**src/rtl/uart_cmd_decoder.sv**
```systemverilog
// Command decoder behind uart_rx: drives out_en from ON/OFF/TOGGLE bytes and queues ACK/NACK replies to uart_tx.
// Optional master-silence watchdog is compiled in with `define UART_CMD_WATCHDOG_EN.
module uart_cmd_decoder #(
  parameter logic [7:0] CMD_ON     = 8'h2A,
  parameter logic [7:0] CMD_OFF    = 8'h93,
  parameter logic [7:0] CMD_TOGGLE = 8'hC3,
  parameter logic [7:0] ACK_BYTE   = 8'h6B,
  parameter logic [7:0] NACK_BYTE  = 8'hA5
`ifdef UART_CMD_WATCHDOG_EN
  ,
  parameter int unsigned TIMEOUT_CYCLES = 72000000
`endif
) (
  input  logic       clk,
  input  logic       reset,
  input  logic [7:0] data_received,
  input  logic       rx_done,
  input  logic       parity_error,
  input  logic       tx_busy,
  output logic [7:0] data_to_tx,
  output logic       start_tx,
  output logic       out_en,
  output logic       cmd_valid,
  output logic       cmd_error,
  output logic       ack_overrun,
  output logic       wdt_trip
);

  typedef enum logic [1:0] {
    IDLE     = 2'd0,
    ACK_REQ  = 2'd1,
    ACK_BUSY = 2'd2
  } state_t;

  state_t     state;
  logic       pend;
  logic [7:0] pend_byte;

  logic       accept;
  logic [7:0] reply;
  logic       en_cmd;
  logic       en_next;

  // Byte decode: accepted commands and the out_en they request.
  always_comb begin
    accept = 1'b0;
    en_cmd = out_en;
    if (rx_done && !parity_error) begin
      if (data_received == CMD_ON) begin
        accept = 1'b1;
        en_cmd = 1'b1;
      end else if (data_received == CMD_OFF) begin
        accept = 1'b1;
        en_cmd = 1'b0;
      end else if (data_received == CMD_TOGGLE) begin
        accept = 1'b1;
        en_cmd = ~out_en;
      end
    end
    reply = accept ? ACK_BYTE : NACK_BYTE;
  end

`ifdef UART_CMD_WATCHDOG_EN
  localparam int unsigned WDT_W = 27;

  logic [WDT_W-1:0] wdt_cnt;
  logic             wdt_expire;

  // A command landing on the expiry cycle takes precedence over the trip.
  assign wdt_expire = out_en && !accept && (wdt_cnt == WDT_W'(TIMEOUT_CYCLES - 1));
  assign en_next    = wdt_expire ? 1'b0 : en_cmd;

  always_ff @(posedge clk or posedge reset) begin
    if (reset) begin
      wdt_cnt  <= '0;
      wdt_trip <= 1'b0;
    end else begin
      wdt_trip <= wdt_expire;
      if (accept || !out_en || wdt_expire) begin
        wdt_cnt <= '0;
      end else begin
        wdt_cnt <= wdt_cnt + WDT_W'(1);
      end
    end
  end
`else
  assign en_next  = en_cmd;
  assign wdt_trip = 1'b0;
`endif

  // Enable/pulse registers plus the reply FSM with its one-deep pending slot.
  always_ff @(posedge clk or posedge reset) begin
    if (reset) begin
      state       <= IDLE;
      pend        <= 1'b0;
      pend_byte   <= 8'h00;
      data_to_tx  <= 8'h00;
      start_tx    <= 1'b0;
      out_en      <= 1'b0;
      cmd_valid   <= 1'b0;
      cmd_error   <= 1'b0;
      ack_overrun <= 1'b0;
    end else begin
      out_en      <= en_next;
      cmd_valid   <= accept;
      cmd_error   <= rx_done && !accept;
      ack_overrun <= 1'b0;
      case (state)
        IDLE: begin
          if (rx_done) begin
            state      <= ACK_REQ;
            data_to_tx <= reply;
            start_tx   <= 1'b1;
          end
        end
        ACK_REQ: begin
          if (tx_busy) begin
            state    <= ACK_BUSY;
            start_tx <= 1'b0;
          end
          if (rx_done) begin
            pend        <= 1'b1;
            pend_byte   <= reply;
            ack_overrun <= pend;
          end
        end
        ACK_BUSY: begin
          if (!tx_busy) begin
            if (pend) begin
              state      <= ACK_REQ;
              start_tx   <= 1'b1;
              data_to_tx <= pend_byte;
              pend       <= rx_done;
              if (rx_done) begin
                pend_byte <= reply;
              end
            end else if (rx_done) begin
              state      <= ACK_REQ;
              start_tx   <= 1'b1;
              data_to_tx <= reply;
            end else begin
              state <= IDLE;
            end
          end else if (rx_done) begin
            pend        <= 1'b1;
            pend_byte   <= reply;
            ack_overrun <= pend;
          end
        end
        default: begin
          state    <= IDLE;
          start_tx <= 1'b0;
          pend     <= 1'b0;
        end
      endcase
    end
  end

endmodule

```
**config.mk**
```make
export PLATFORM = asap7
export DESIGN_NAME = uart_cmd_decoder
export DESIGN_NICKNAME = d
export VERILOG_FILES = /design/src/rtl/uart_cmd_decoder.sv
export SDC_FILE = /design/constraint.sdc
export NUM_CORES = 1
export LEC_CHECK = 0
export ABC_AREA = 1
export CELL_PAD_IN_SITES_DETAIL_PLACEMENT = 0
export CELL_PAD_IN_SITES_GLOBAL_PLACEMENT = 1
export CORE_ASPECT_RATIO = 1.4
export CORE_MARGIN = 2
export CORE_UTILIZATION = 40
export CORNER = TC
export DETAILED_ROUTE_END_ITERATION = 7
export DONT_BUFFER_PORTS = 1
export PLACE_DENSITY = 0.75
export SETUP_SLACK_MARGIN = 10.0
export SLEW_MARGIN = 0
export SYNTH_ARGS = -nofsm -noshare
export SYNTH_HDL_FRONTEND = slang
export SYNTH_SLANG_ARGS = --single-unit
```
**constraint.sdc**
```tcl
# times in ps, capacitances in fF
create_clock -name clk -period 290 [get_ports clk]
set_input_delay 72.5 -clock clk [delete_from_list [all_inputs] [get_ports clk]]
set_output_delay 72.5 -clock clk [all_outputs]
set_load 2 [all_outputs]
```
; ---- Yosys cells after proc, flatten, opt, wreduce, memory -nomap -nowiden
; Cells that the tools add are included.
[op_classes]
reduce_logical = 13
n_eq_ne = 9
mux = 34
bitwise = 1
[op_table]
columns = op, count
row1 = $mux W8, 7
row2 = $pmux W8 S2, 2
row3 = $mux W1, 18
row4 = $eq A8 B8 Y1 const B, 2
row5 = $eq A8 B6 Y1 const B, 1
row6 = $reduce_and A2 Y1, 4
row7 = $mux W2, 3
row8 = $ne A2 B2 Y1 const B, 3
row9 = $pmux W1 S3, 2
row10 = $pmux W2 S3, 1
row11 = $reduce_bool A2 Y1, 2
row12 = $ne A3 B3 Y1 const B, 1
row13 = $reduce_and A3 Y1, 1
row14 = $reduce_bool A3 Y1, 1
row15 = $eq A2 B1 Y1 const B, 1
row16 = $eq A2 B2 Y1 const B, 1
row17 = $logic_and A1 B1 Y1, 2
row18 = $logic_not A1 Y1, 2
row19 = $logic_not A2 Y1, 1
row20 = $pmux W1 S2, 1
row21 = $not A1 Y1, 1
[totals]
register_bits = 24
elab_cells = 66
output_inout_bits = 14
input_bits = 13

; ---- Longest topological paths before layout
; Gate-level depths: netlist of the first run.
[depth]
depth_word = 10
ltp_mapped = 9
depth_no_buf = 9

; ---- Worst setup path before layout of the first run
; OpenSTA, ideal clock, no wires.
[synth_timing]
kind = reg2reg
start = reg state[1]
end = reg pend_byte[2]
arrival_ps = 211.4
setup_slack_ps = 60.1
stages_incl_launch_ff = 8
synth_period_minus_slack_ps = 229.9
setup_ps = 18.5
required_time_ps = 271.5
n_path_buf = 0
cell_sequence = DFFASRHQNx1 -> INVx2 -> NAND2x2 -> OR3x1 -> NAND3x2 -> INVx2 -> NAND2x2 -> AND2x4
[synth_via]
elab_chain_len = 3
elab_cells_between_ends = 6
classes_between = 3 x eq/ne / 1 x mux / 2 x reduce/logical
[synth_rtl]
columns = item, line_no
row1 = "start, declared", 35  ; state_t state;
row2 = "start signal, assigned", 94  ; state <= IDLE;
row3 = "start signal, assigned", 111  ; state <= ACK_REQ;
row4 = "start signal, assigned", 118  ; state <= ACK_BUSY;
row5 = $eq A2 B2 Y1 / $eq A2 B1 Y1 (equally long branches), 108  ; case (state)
row6 = $ne A3 B3 Y1 (no line) / $reduce_bool A2 Y1 (equally long branches), --
row7 = $reduce_and A2 Y1 (no line), --
row8 = "end signal, assigned", 123  ; pend_byte <= reply;
row9 = "end signal, assigned", 135  ; pend_byte <= reply;
row10 = "end signal, assigned", 146  ; pend_byte <= reply;
row11 = "end, declared", 37  ; logic [7:0] pend_byte;
; Parallel ways exist; a longest one is shown, timed or not.
; A chain may end at the register's enable or synchronous reset.

; ---- Final worst setup path of the first run
[layout_timing]
start = reg state[0]
end = reg pend_byte[2]
; The elaborated chain is that of the path after synthesis.

==> results of run 1 <==
-- cells in the mapped netlist --
library cell / n / share of area
AND2x2: 4 / 0.021
AND2x4: 3 / 0.027
AO21x1: 3 / 0.016
AOI211x1: 3 / 0.032
AOI21x1: 5 / 0.036
AOI22x1: 1 / 0.0089
BUFx2: 2 / 0.0089
BUFx6f: 1 / 0.0089
DFFASRHQNx1: 18 / 0.42
INVx1: 18 / 0.048
INVx2: 5 / 0.018
INVx3: 2 / 0.0089
INVx4: 1 / 0.0053
NAND2x1: 6 / 0.032
NAND2x2: 6 / 0.053
NAND3x2: 1 / 0.018
NOR2x1: 15 / 0.080
NOR2x2: 6 / 0.053
OA21x2: 6 / 0.037
OAI21x1: 8 / 0.057
OR3x1: 2 / 0.011
TIEHIx1: 1 / 0.0027
TIELOx1: 1 / 0.0027
-- where the power goes --
| part | leakage [nW] | switching (mW) | internal [mW] | total, mW |
|---|---|---|---|---|
| clock | 0.443 | 0.0229 | 0.0222 | 0.0451 |
| combinational | 7.95 | 0.0887 | 0.0432 | 0.132 |
| sequential | 3.13 | 0.0153 | 0.0883 | 0.104 |
| total | 11.5 | 0.127 | 0.154 | 0.281 |
-- cell type report --
cell class,count,area share
Multi-Input combinational cell,69,0.420
Sequential cell,18,0.362
Tap cell,54,0.0836
Inverter,26,0.0697
Tie cell,19,0.0441
Clock buffer,4,0.0209
-- metal layers --
| metal | vias up | part of all wire | global-route usage | wire length [um] |
|---|---|---|---|---|
| M1 | 371 | - | - | - |
| M7 | - | 0 | 0 | 0 |
| M5 | 0 | 0.050 | 0.0177 | 14 |
| M2 | 523 | 0.29 | 0.0533 | 83 |
| M4 | 15 | 0.13 | 0.0242 | 38 |
| M3 | 41 | 0.51 | 0.0673 | 145 |
| M6 | 0 | 0 | 0 | 0 |
-- cell families (layout without fill, tap and decap cells) --
kind of cell,count (synthesis),count (layout),synth area share
AND/OR/NAND/NOR,43,43,0.295
other,2,19,0.00533
flip-flops,18,18,0.416
AO/OA/AOI/OAI,26,26,0.187
buffers and inverters,29,30,0.0977
-- cells in the final DEF, fill, tap and decap left out --
cell type	instances
AOI21x1	5
INVx3	2
TIELOx1	1
NAND2x1	6
NAND2x2	6
AOI22x1	1
TIEHIx1	18
BUFx8	1
OR3x1	2
AOI211x1	3
INVx2	5
INVx4	1
DFFASRHQNx1	18
AND2x2	4
INVx1	18
NOR2x2	6
OAI21x1	8
OA21x2	6
BUFx2	3
NOR2x1	15
AO21x1	3
NAND3x2	1
AND2x4	3
-- per-stage QoR --
step | utilization | power, mW
5_1_grt | 0.483 | 0.293
4_1_cts | 0.483 | 0.284
6_report | 0.483 | 0.281
3_5_place_dp | 0.473 | 0.240
2_1_floorplan | - | 0.235
3_3_place_gp | 0.473 | 0.238
-- worst max path at each step --
| stage | cells past startpoint | startpoint | endpoint |
|---|---|---|---|
| floorplan | 7 | state[1]$_DFFE_PP0P_ | pend_byte[2]$_DFFE_PP0P_ |
| global placement | 8 | state[0]$_DFFE_PP0P_ | pend_byte[2]$_DFFE_PP0P_ |
| detailed placement | 8 | state[0]$_DFFE_PP0P_ | pend_byte[2]$_DFFE_PP0P_ |
| CTS | 8 | state[0]$_DFFE_PP0P_ | pend_byte[2]$_DFFE_PP0P_ |
| global route | 8 | state[0]$_DFFE_PP0P_ | pend_byte[2]$_DFFE_PP0P_ |
| finish | 8 | state[0]$_DFFE_PP0P_ | pend_byte[2]$_DFFE_PP0P_ |
-- sequential cells by signal (all words and copies together) (netlist names) --
| signal | flops |
|---|---|
| cmd_error | 1 |
| pend | 1 |
| pend_byte | 3 |
| cmd_valid | 1 |
| state | 2 |
| ack_overrun | 1 |
| start_tx | 1 |
| out_en | 1 |
| data_to_tx | 7 |
==> flow_metrics.tcl, run 1 <==
set metrics [dict create \
    status "finished clean" \
    arrival_ps 289 \
    core_sq_um 39.0 \
    finalHoldViolations 0 \
    worst-path-buf-inv 3 \
    crit_family "simple AND/OR/NAND/NOR gates" \
    whs_path_depth 1 \
    avgRoutedWirePerCell_um 1.48 \
    placed_area_sq_um 18.4 \
    hp-class "input pin to register" \
    p_leak_nw 11.5 \
    grt_pass1_vias 990 \
    synth_area_sq_um 16.4 \
    cts.path.max_buffers 2 \
    grt_use_total 0.0332 \
    fin_nets 150 \
    htree_num_levels 1 \
    fill_cells 211 \
    worstMarginPinSlew_ps 152 \
    post_cts_resized 0 \
    regArea_sq_um 6.82 \
    clock_latency_ps 46 \
    post-place-ws_ps 39.9 \
    io_buffers 0 \
    reg2reg_depth 8 \
    place_congestion 0.499 \
    n_antenna_cell 0 \
    multi_input_area_sq_um 7.90 \
    timing.hold.ws_ps 27.1 \
    clockRootBuffer "BUFx2" \
    cts_buffers 3 \
    instances_no_fill 190 \
    cts_tree "done" \
    finalClockSkew_ps 4.51 \
    finalCriticalPeriod_ps 259 \
    yosysWarnings 1 \
    dp_hpwl_um 248 \
    slew_viol_final 0 \
    first_pass_iters 2 \
    grt_max_degree 19 \
    fin_tns_setup_ps 0 \
    grt_pass1_wl_um 463 \
    whs_endpoint "cmd_error$_DFF_PP0_" \
    row_count 27 \
    rsz0062_at_grt "false" \
    cap_violations 0 \
    placed_cells 186 \
    synth_cell_types 23 \
    cts_sinks 18 \
    ys_ff_latch 18 \
    max_stage_delay_ps 91 \
    power_density_nw_per_um2 14900 \
    wl_um 282 \
    r2r-start "state[0]$_DFFE_PP0P_" \
    rrSetupSlack_ps 31 \
    cp-start-kind "register" \
    critPathKind "register to register" \
    syn_area_per_cell_sq_um 0.139 \
    overflow 0 \
    path_cells "NAND2x2 > INVx3 > NOR2x2 > INVx3 > NAND3x2 > INVx2 > NAND2x2 > AND2x4" \
    fin_ws_ps 31.3 \
    antenna_violating_nets_post_route 0 \
    end_kind "register" \
    slowest_stage "DFFASRHQNx1" \
    io_pins 27 \
    path_clk_slew_ps 33 \
    drc 0 \
    cts_hold_buf 0 \
    yosysSeqAreaShare 0.416 \
    fmax_ghz 3.87 \
    dr.first_iter.drc_count 12 \
    start_util 0.421 \
    area_growth_pct 14.7 \
    drive_gt1_frac 0.279 \
    postLayoutCellArea_sq_um 18.8 \
    cp.required_ps 320 \
    die-area_sq_um 109 \
    die_h_um 11.6 \
    fp.dieW_um 9.41 \
    vias 950 \
    ir_drop_v 0.00642 \
    routed_via_density 5.00 \
    critical_path.max_fanout 6 \
    syn_inst 118 \
    setup_viol 0 \
    timing.final.crit_share 0.892 \
    min_from "rx_done" \
    slew_headroom 0.526 \
    post_cts.repair.setup_buffers 0 \
    r2r_end "pend_byte[2]$_DFFE_PP0P_" \
]
Note: power is estimated with default switching activity, not from simulation.
==> run 2: changes to the inputs <==
Settings changed: CORE_UTILIZATION 40 to 30, PLACE_DENSITY 0.75 to 0.62, SLEW_MARGIN 0 to 40.
==> run 2 against run 1 <==
Final area increased by 1.2%. Worst setup slack improved by 1.9 ps. Hold slack got worse by 0.86 ps. Die area increased by 20%. Core utilization decreased by 11 points. Sequential share of layout area decreased by 0.44 points. Critical path depth unchanged. Critical path type unchanged. Critical endpoint unchanged. Largest cell class unchanged.
==> flow_metrics.tcl, run 2 (synthesized netlist as in run 1, its figures left out) <==
set metrics [dict create \
    status "finished clean" \
    io_buffers 0 \
    intPower_mw 0.154 \
    die_h_um 12.8 \
    dr.first_iter.drc_count 16 \
    instances_no_fill 198 \
    overflow 0 \
    multi_input_area_sq_um 7.90 \
    cp-start-kind "register" \
    grt_max_degree 19 \
    core_sq_um 51.5 \
    path_cells "NAND2x2 > INVx3 > NOR2x2 > INVx3 > NAND3x2 > INVx2 > NAND2x2 > AND2x4" \
    routed_via_density 4.78 \
    first_pass_iters 3 \
    regArea_sq_um 6.82 \
    cp.required_ps 321 \
    reg_top3 "data_to_tx: 7 flops, pend_byte: 3 flops, state: 2 flops" \
    timing.final.crit_share 0.885 \
    cts_tree "done" \
    end_kind "register" \
    finalHoldViolations 0 \
    vias 947 \
    grt_pass1_wl_um 464 \
    drive_gt1_frac 0.279 \
    finalClockSkew_ps 3.45 \
    wl_m4_um 41 \
    avgRoutedWirePerCell_um 1.43 \
    cts_hold_buf 0 \
    cap_violations 0 \
    netSwitchingPower_mw 0.127 \
    post_cts.repair.setup_buffers 0 \
    min_from "rx_done" \
    slowest_stage "DFFASRHQNx1" \
    dp_hpwl_um 244 \
    fin_nets 150 \
    fmax_ghz 3.89 \
    postLayoutCellArea_sq_um 19.1 \
    max_stage_delay_ps 91 \
    io_pins 27 \
    clock_power_share 0.162 \
    largest_register "data_to_tx" \
    path_clk_slew_ps 32 \
    rrSetupSlack_ps 33 \
    clockRootBuffer "BUFx2" \
    grt_use_total 0.0283 \
    swShare 0.453 \
    placed_cells 194 \
    setup_viol 0 \
    critPathKind "register to register" \
    fin_tns_setup_ps 0 \
    whs_endpoint "cmd_error$_DFF_PP0_" \
    area_growth_pct 16.2 \
    p_total_mw 0.281 \
    antenna_violating_nets_post_route 0 \
    r2r_end "pend_byte[2]$_DFFE_PP0P_" \
    grt_pass1_vias 957 \
    finalCriticalPeriod_ps 257 \
    hp-class "input pin to register" \
    row_count 31 \
    n_antenna_cell 0 \
    cts.path.max_buffers 2 \
    p_leak_nw 11.5 \
    cts_sinks 18 \
    place_congestion 0.514 \
    rsz0062_at_grt "false" \
    clock_latency_ps 45 \
    whs_path_depth 1 \
    drc 0 \
    slew_viol_final 0 \
    largest_reg_flops 7 \
    wl_um 283 \
    p_seq_frac 0.369 \
    post_cts_resized 0 \
    m3_length_um 139 \
    reg2reg_depth 8 \
    arrival_ps 287 \
    fin_util 0.370 \
    placed_area_sq_um 18.7 \
    r2r-start "state[0]$_DFFE_PP0P_" \
    fill_cells 255 \
    m2Wirelength_um 86 \
    fin_ws_ps 33.2 \
    slew_headroom 0.525 \
    power_density_nw_per_um2 14700 \
    worstMarginPinSlew_ps 152 \
    cts_buffers 3 \
    start_util 0.319 \
    layout_common_cells "18 x INVx1, 18 x DFFASRHQNx1, 18 x TIEHIx1" \
    combPwrFrac 0.469 \
    post-place-ws_ps 41.2 \
    die-area_sq_um 131 \
    htree_num_levels 1 \
    timing.hold.ws_ps 26.2 \
    ir_drop_v 0.00208 \
    fp.dieW_um 10.3 \
    critical_path.max_fanout 6 \
]
==> run 2: metal layers <==
layer,track usage,part of all wire
M2,0.0489,0.30
M3,0.0556,0.49
M4,0.0184,0.14
M5,0.0164,0.057
M6,0,0
M7,0,0
==> run 2: power groups by stage <==
stage	Sequential (mW)	Combinational (mW)	Clock (mW)
after floorplan	0.101	0.134	0
after global placement	0.106	0.133	0
after detailed placement	0.106	0.134	0
after CTS	0.104	0.134	0.0469
after global routing	0.105	0.141	0.0487
final	0.104	0.132	0.0455
==> run 2: final cells by class <==
type	instances	share of cell area
inverter	26	0.0688
sequential	18	0.358
tap	62	0.0948
tie	19	0.0436
clock buffer	4	0.0206
multi-input combinational	69	0.414
==> run 2: how the worst max path moves through the flow <==
stage / start / end / slack (ps)
2_1_floorplan: state[1]$_DFFE_PP0P_ / pend_byte[2]$_DFFE_PP0P_ / 60
3_3_place_gp: state[0]$_DFFE_PP0P_ / pend_byte[2]$_DFFE_PP0P_ / 44
3_5_place_dp: state[0]$_DFFE_PP0P_ / pend_byte[2]$_DFFE_PP0P_ / 41
4_1_cts: state[0]$_DFFE_PP0P_ / pend_byte[2]$_DFFE_PP0P_ / 34
5_1_grt: state[0]$_DFFE_PP0P_ / pend_byte[2]$_DFFE_PP0P_ / 26
6_report: state[0]$_DFFE_PP0P_ / pend_byte[2]$_DFFE_PP0P_ / 33
==> run 2: worst max-delay path, delay by kind of cell (launching register included) <==
family | cells | cell delay [ps]
buffers and inverters | 3 | 40
DFF | 1 | 91
and+or+nand+nor | 5 | 109
==> run 3: changes to the inputs <==
Settings changed: PLACE_DENSITY 0.62 to 0.57.
==> run 3 against run 2 <==
First-iteration DRC count decreased by 50%. Flip-flop and latch count is the same. Combinational power barely moved. Power decreased by 0.72%. Register-to-register slack is essentially flat. Final area unchanged. Clock skew rose by 0.082 ps. Via count shrank 1.4%. Hold slack gained 1.5 ps. Critical path type unchanged.
==> flow_metrics.tcl, run 3 (synthesized netlist as in run 1, its figures left out) <==
set metrics [dict create \
    place_congestion 0.498 \
    r2r-start "state[0]$_DFFE_PP0P_" \
    slew_viol_final 0 \
    end_kind "register" \
    p_total_mw 0.279 \
    fill_cells 278 \
    area_growth_pct 16.2 \
    finalClockSkew_ps 3.53 \
    ir_drop_v 0.00232 \
    path_clk_slew_ps 31 \
    io_buffers 0 \
    cts_buffers 3 \
    whs_endpoint "cmd_error$_DFF_PP0_" \
    dr.first_iter.drc_count 8 \
    arrival_ps 285 \
    use_m4 0.0165 \
    avgRoutedWirePerCell_um 1.42 \
    grt_pass1_vias 947 \
    cts_tree "done" \
    hp-class "input pin to register" \
    cts_sinks 18 \
    routed_via_density 4.72 \
    clock_latency_ps 45 \
    post_cts_resized 0 \
    row_count 31 \
    io_pins 27 \
    fp.dieW_um 10.3 \
    setup_viol 0 \
    busiest_layer "M3" \
    antenna_violating_nets_post_route 0 \
    postLayoutCellArea_sq_um 19.1 \
    cp-start-kind "register" \
    instances_no_fill 198 \
    core_sq_um 51.5 \
    finalHoldViolations 0 \
    largest_reg_flops 7 \
    cap_violations 0 \
    p_leak_nw 11.5 \
    placed_area_sq_um 18.7 \
    start_util 0.319 \
    cts.path.max_buffers 2 \
    r2r_end "pend_byte[2]$_DFFE_PP0P_" \
    grtUsagem3 0.0572 \
    grt_use_total 0.0282 \
    use_m2 0.0501 \
    die_h_um 12.8 \
    timing.final.crit_share 0.883 \
    rsz0062_at_grt "false" \
    reg2reg_depth 8 \
    htree_num_levels 1 \
    min_from "rx_done" \
    wl_um 282 \
    grt_max_degree 19 \
    dp_hpwl_um 246 \
    fin_nets 150 \
    rrSetupSlack_ps 34 \
    fin_tns_setup_ps 0 \
    reg_top3 "data_to_tx: 7 flops, pend_byte: 3 flops, state: 2 flops" \
    fmax_ghz 3.91 \
    power_density_nw_per_um2 14600 \
    clockRootBuffer "BUFx2" \
    timing.hold.ws_ps 27.7 \
    post_cts.repair.setup_buffers 0 \
    layout_common_cells "18 x INVx1, 18 x DFFASRHQNx1, 18 x TIEHIx1" \
    drc 0 \
    grt_pass1_wl_um 466 \
    finalCriticalPeriod_ps 256 \
    critical_path.max_fanout 6 \
    largest_register "data_to_tx" \
    overflow 0 \
    status "finished clean" \
    cts_hold_buf 0 \
    fin_ws_ps 34.0 \
    worstMarginPinSlew_ps 153 \
    slew_headroom 0.523 \
    n_antenna_cell 0 \
    critPathKind "register to register" \
    cp.required_ps 319 \
    drive_gt1_frac 0.279 \
    fin_util 0.370 \
    vias 934 \
    placed_cells 194 \
    post-place-ws_ps 40.7 \
    whs_path_depth 1 \
    first_pass_iters 2 \
    die-area_sq_um 131 \
]
==> run 3: critical path, stage by stage, from the launching register on <==
cell and delay [ps]:
DFFASRHQNx1 90, NAND2x2 38, INVx3 15, NOR2x2 15
INVx3 10, NAND3x2 21, INVx2 15, NAND2x2 15
AND2x4 21
==> run 3: layout make-up <==
| type | count | area (sq um) | area share |
|---|---|---|---|
| multi-input combinational | 69 | 7.90 | 0.414 |
| tap | 62 | 1.81 | 0.0948 |
| inverter | 26 | 1.31 | 0.0688 |
| clock buffer | 4 | 0.394 | 0.0206 |
| sequential | 18 | 6.82 | 0.358 |
| tie | 19 | 0.831 | 0.0436 |
==> run 3: worst max-delay path by stage <==
stage	start	to	depth (start not counted)
6_report	state[0]$_DFFE_PP0P_	pend_byte[2]$_DFFE_PP0P_	8
5_1_grt	state[0]$_DFFE_PP0P_	pend_byte[2]$_DFFE_PP0P_	8
4_1_cts	state[0]$_DFFE_PP0P_	pend_byte[2]$_DFFE_PP0P_	8
3_5_place_dp	state[0]$_DFFE_PP0P_	pend_byte[2]$_DFFE_PP0P_	8
3_3_place_gp	state[0]$_DFFE_PP0P_	pend_byte[2]$_DFFE_PP0P_	8
2_1_floorplan	state[1]$_DFFE_PP0P_	pend_byte[2]$_DFFE_PP0P_	7
==> run 3: routing by layer <==
layer	share of wire	wire, um
M2	0.32	90
M3	0.50	141
M4	0.13	36
M5	0.046	13
M6	0	0
M7	0	0
==> run 3: where the power goes <==
group / leakage [nW] / internal [mW] / switching, mW
Clock: 0.443 / 0.0222 / 0.0221
Sequential: 3.13 / 0.0883 / 0.0154
Combinational: 7.95 / 0.0431 / 0.0879
Total: 11.5 / 0.154 / 0.125
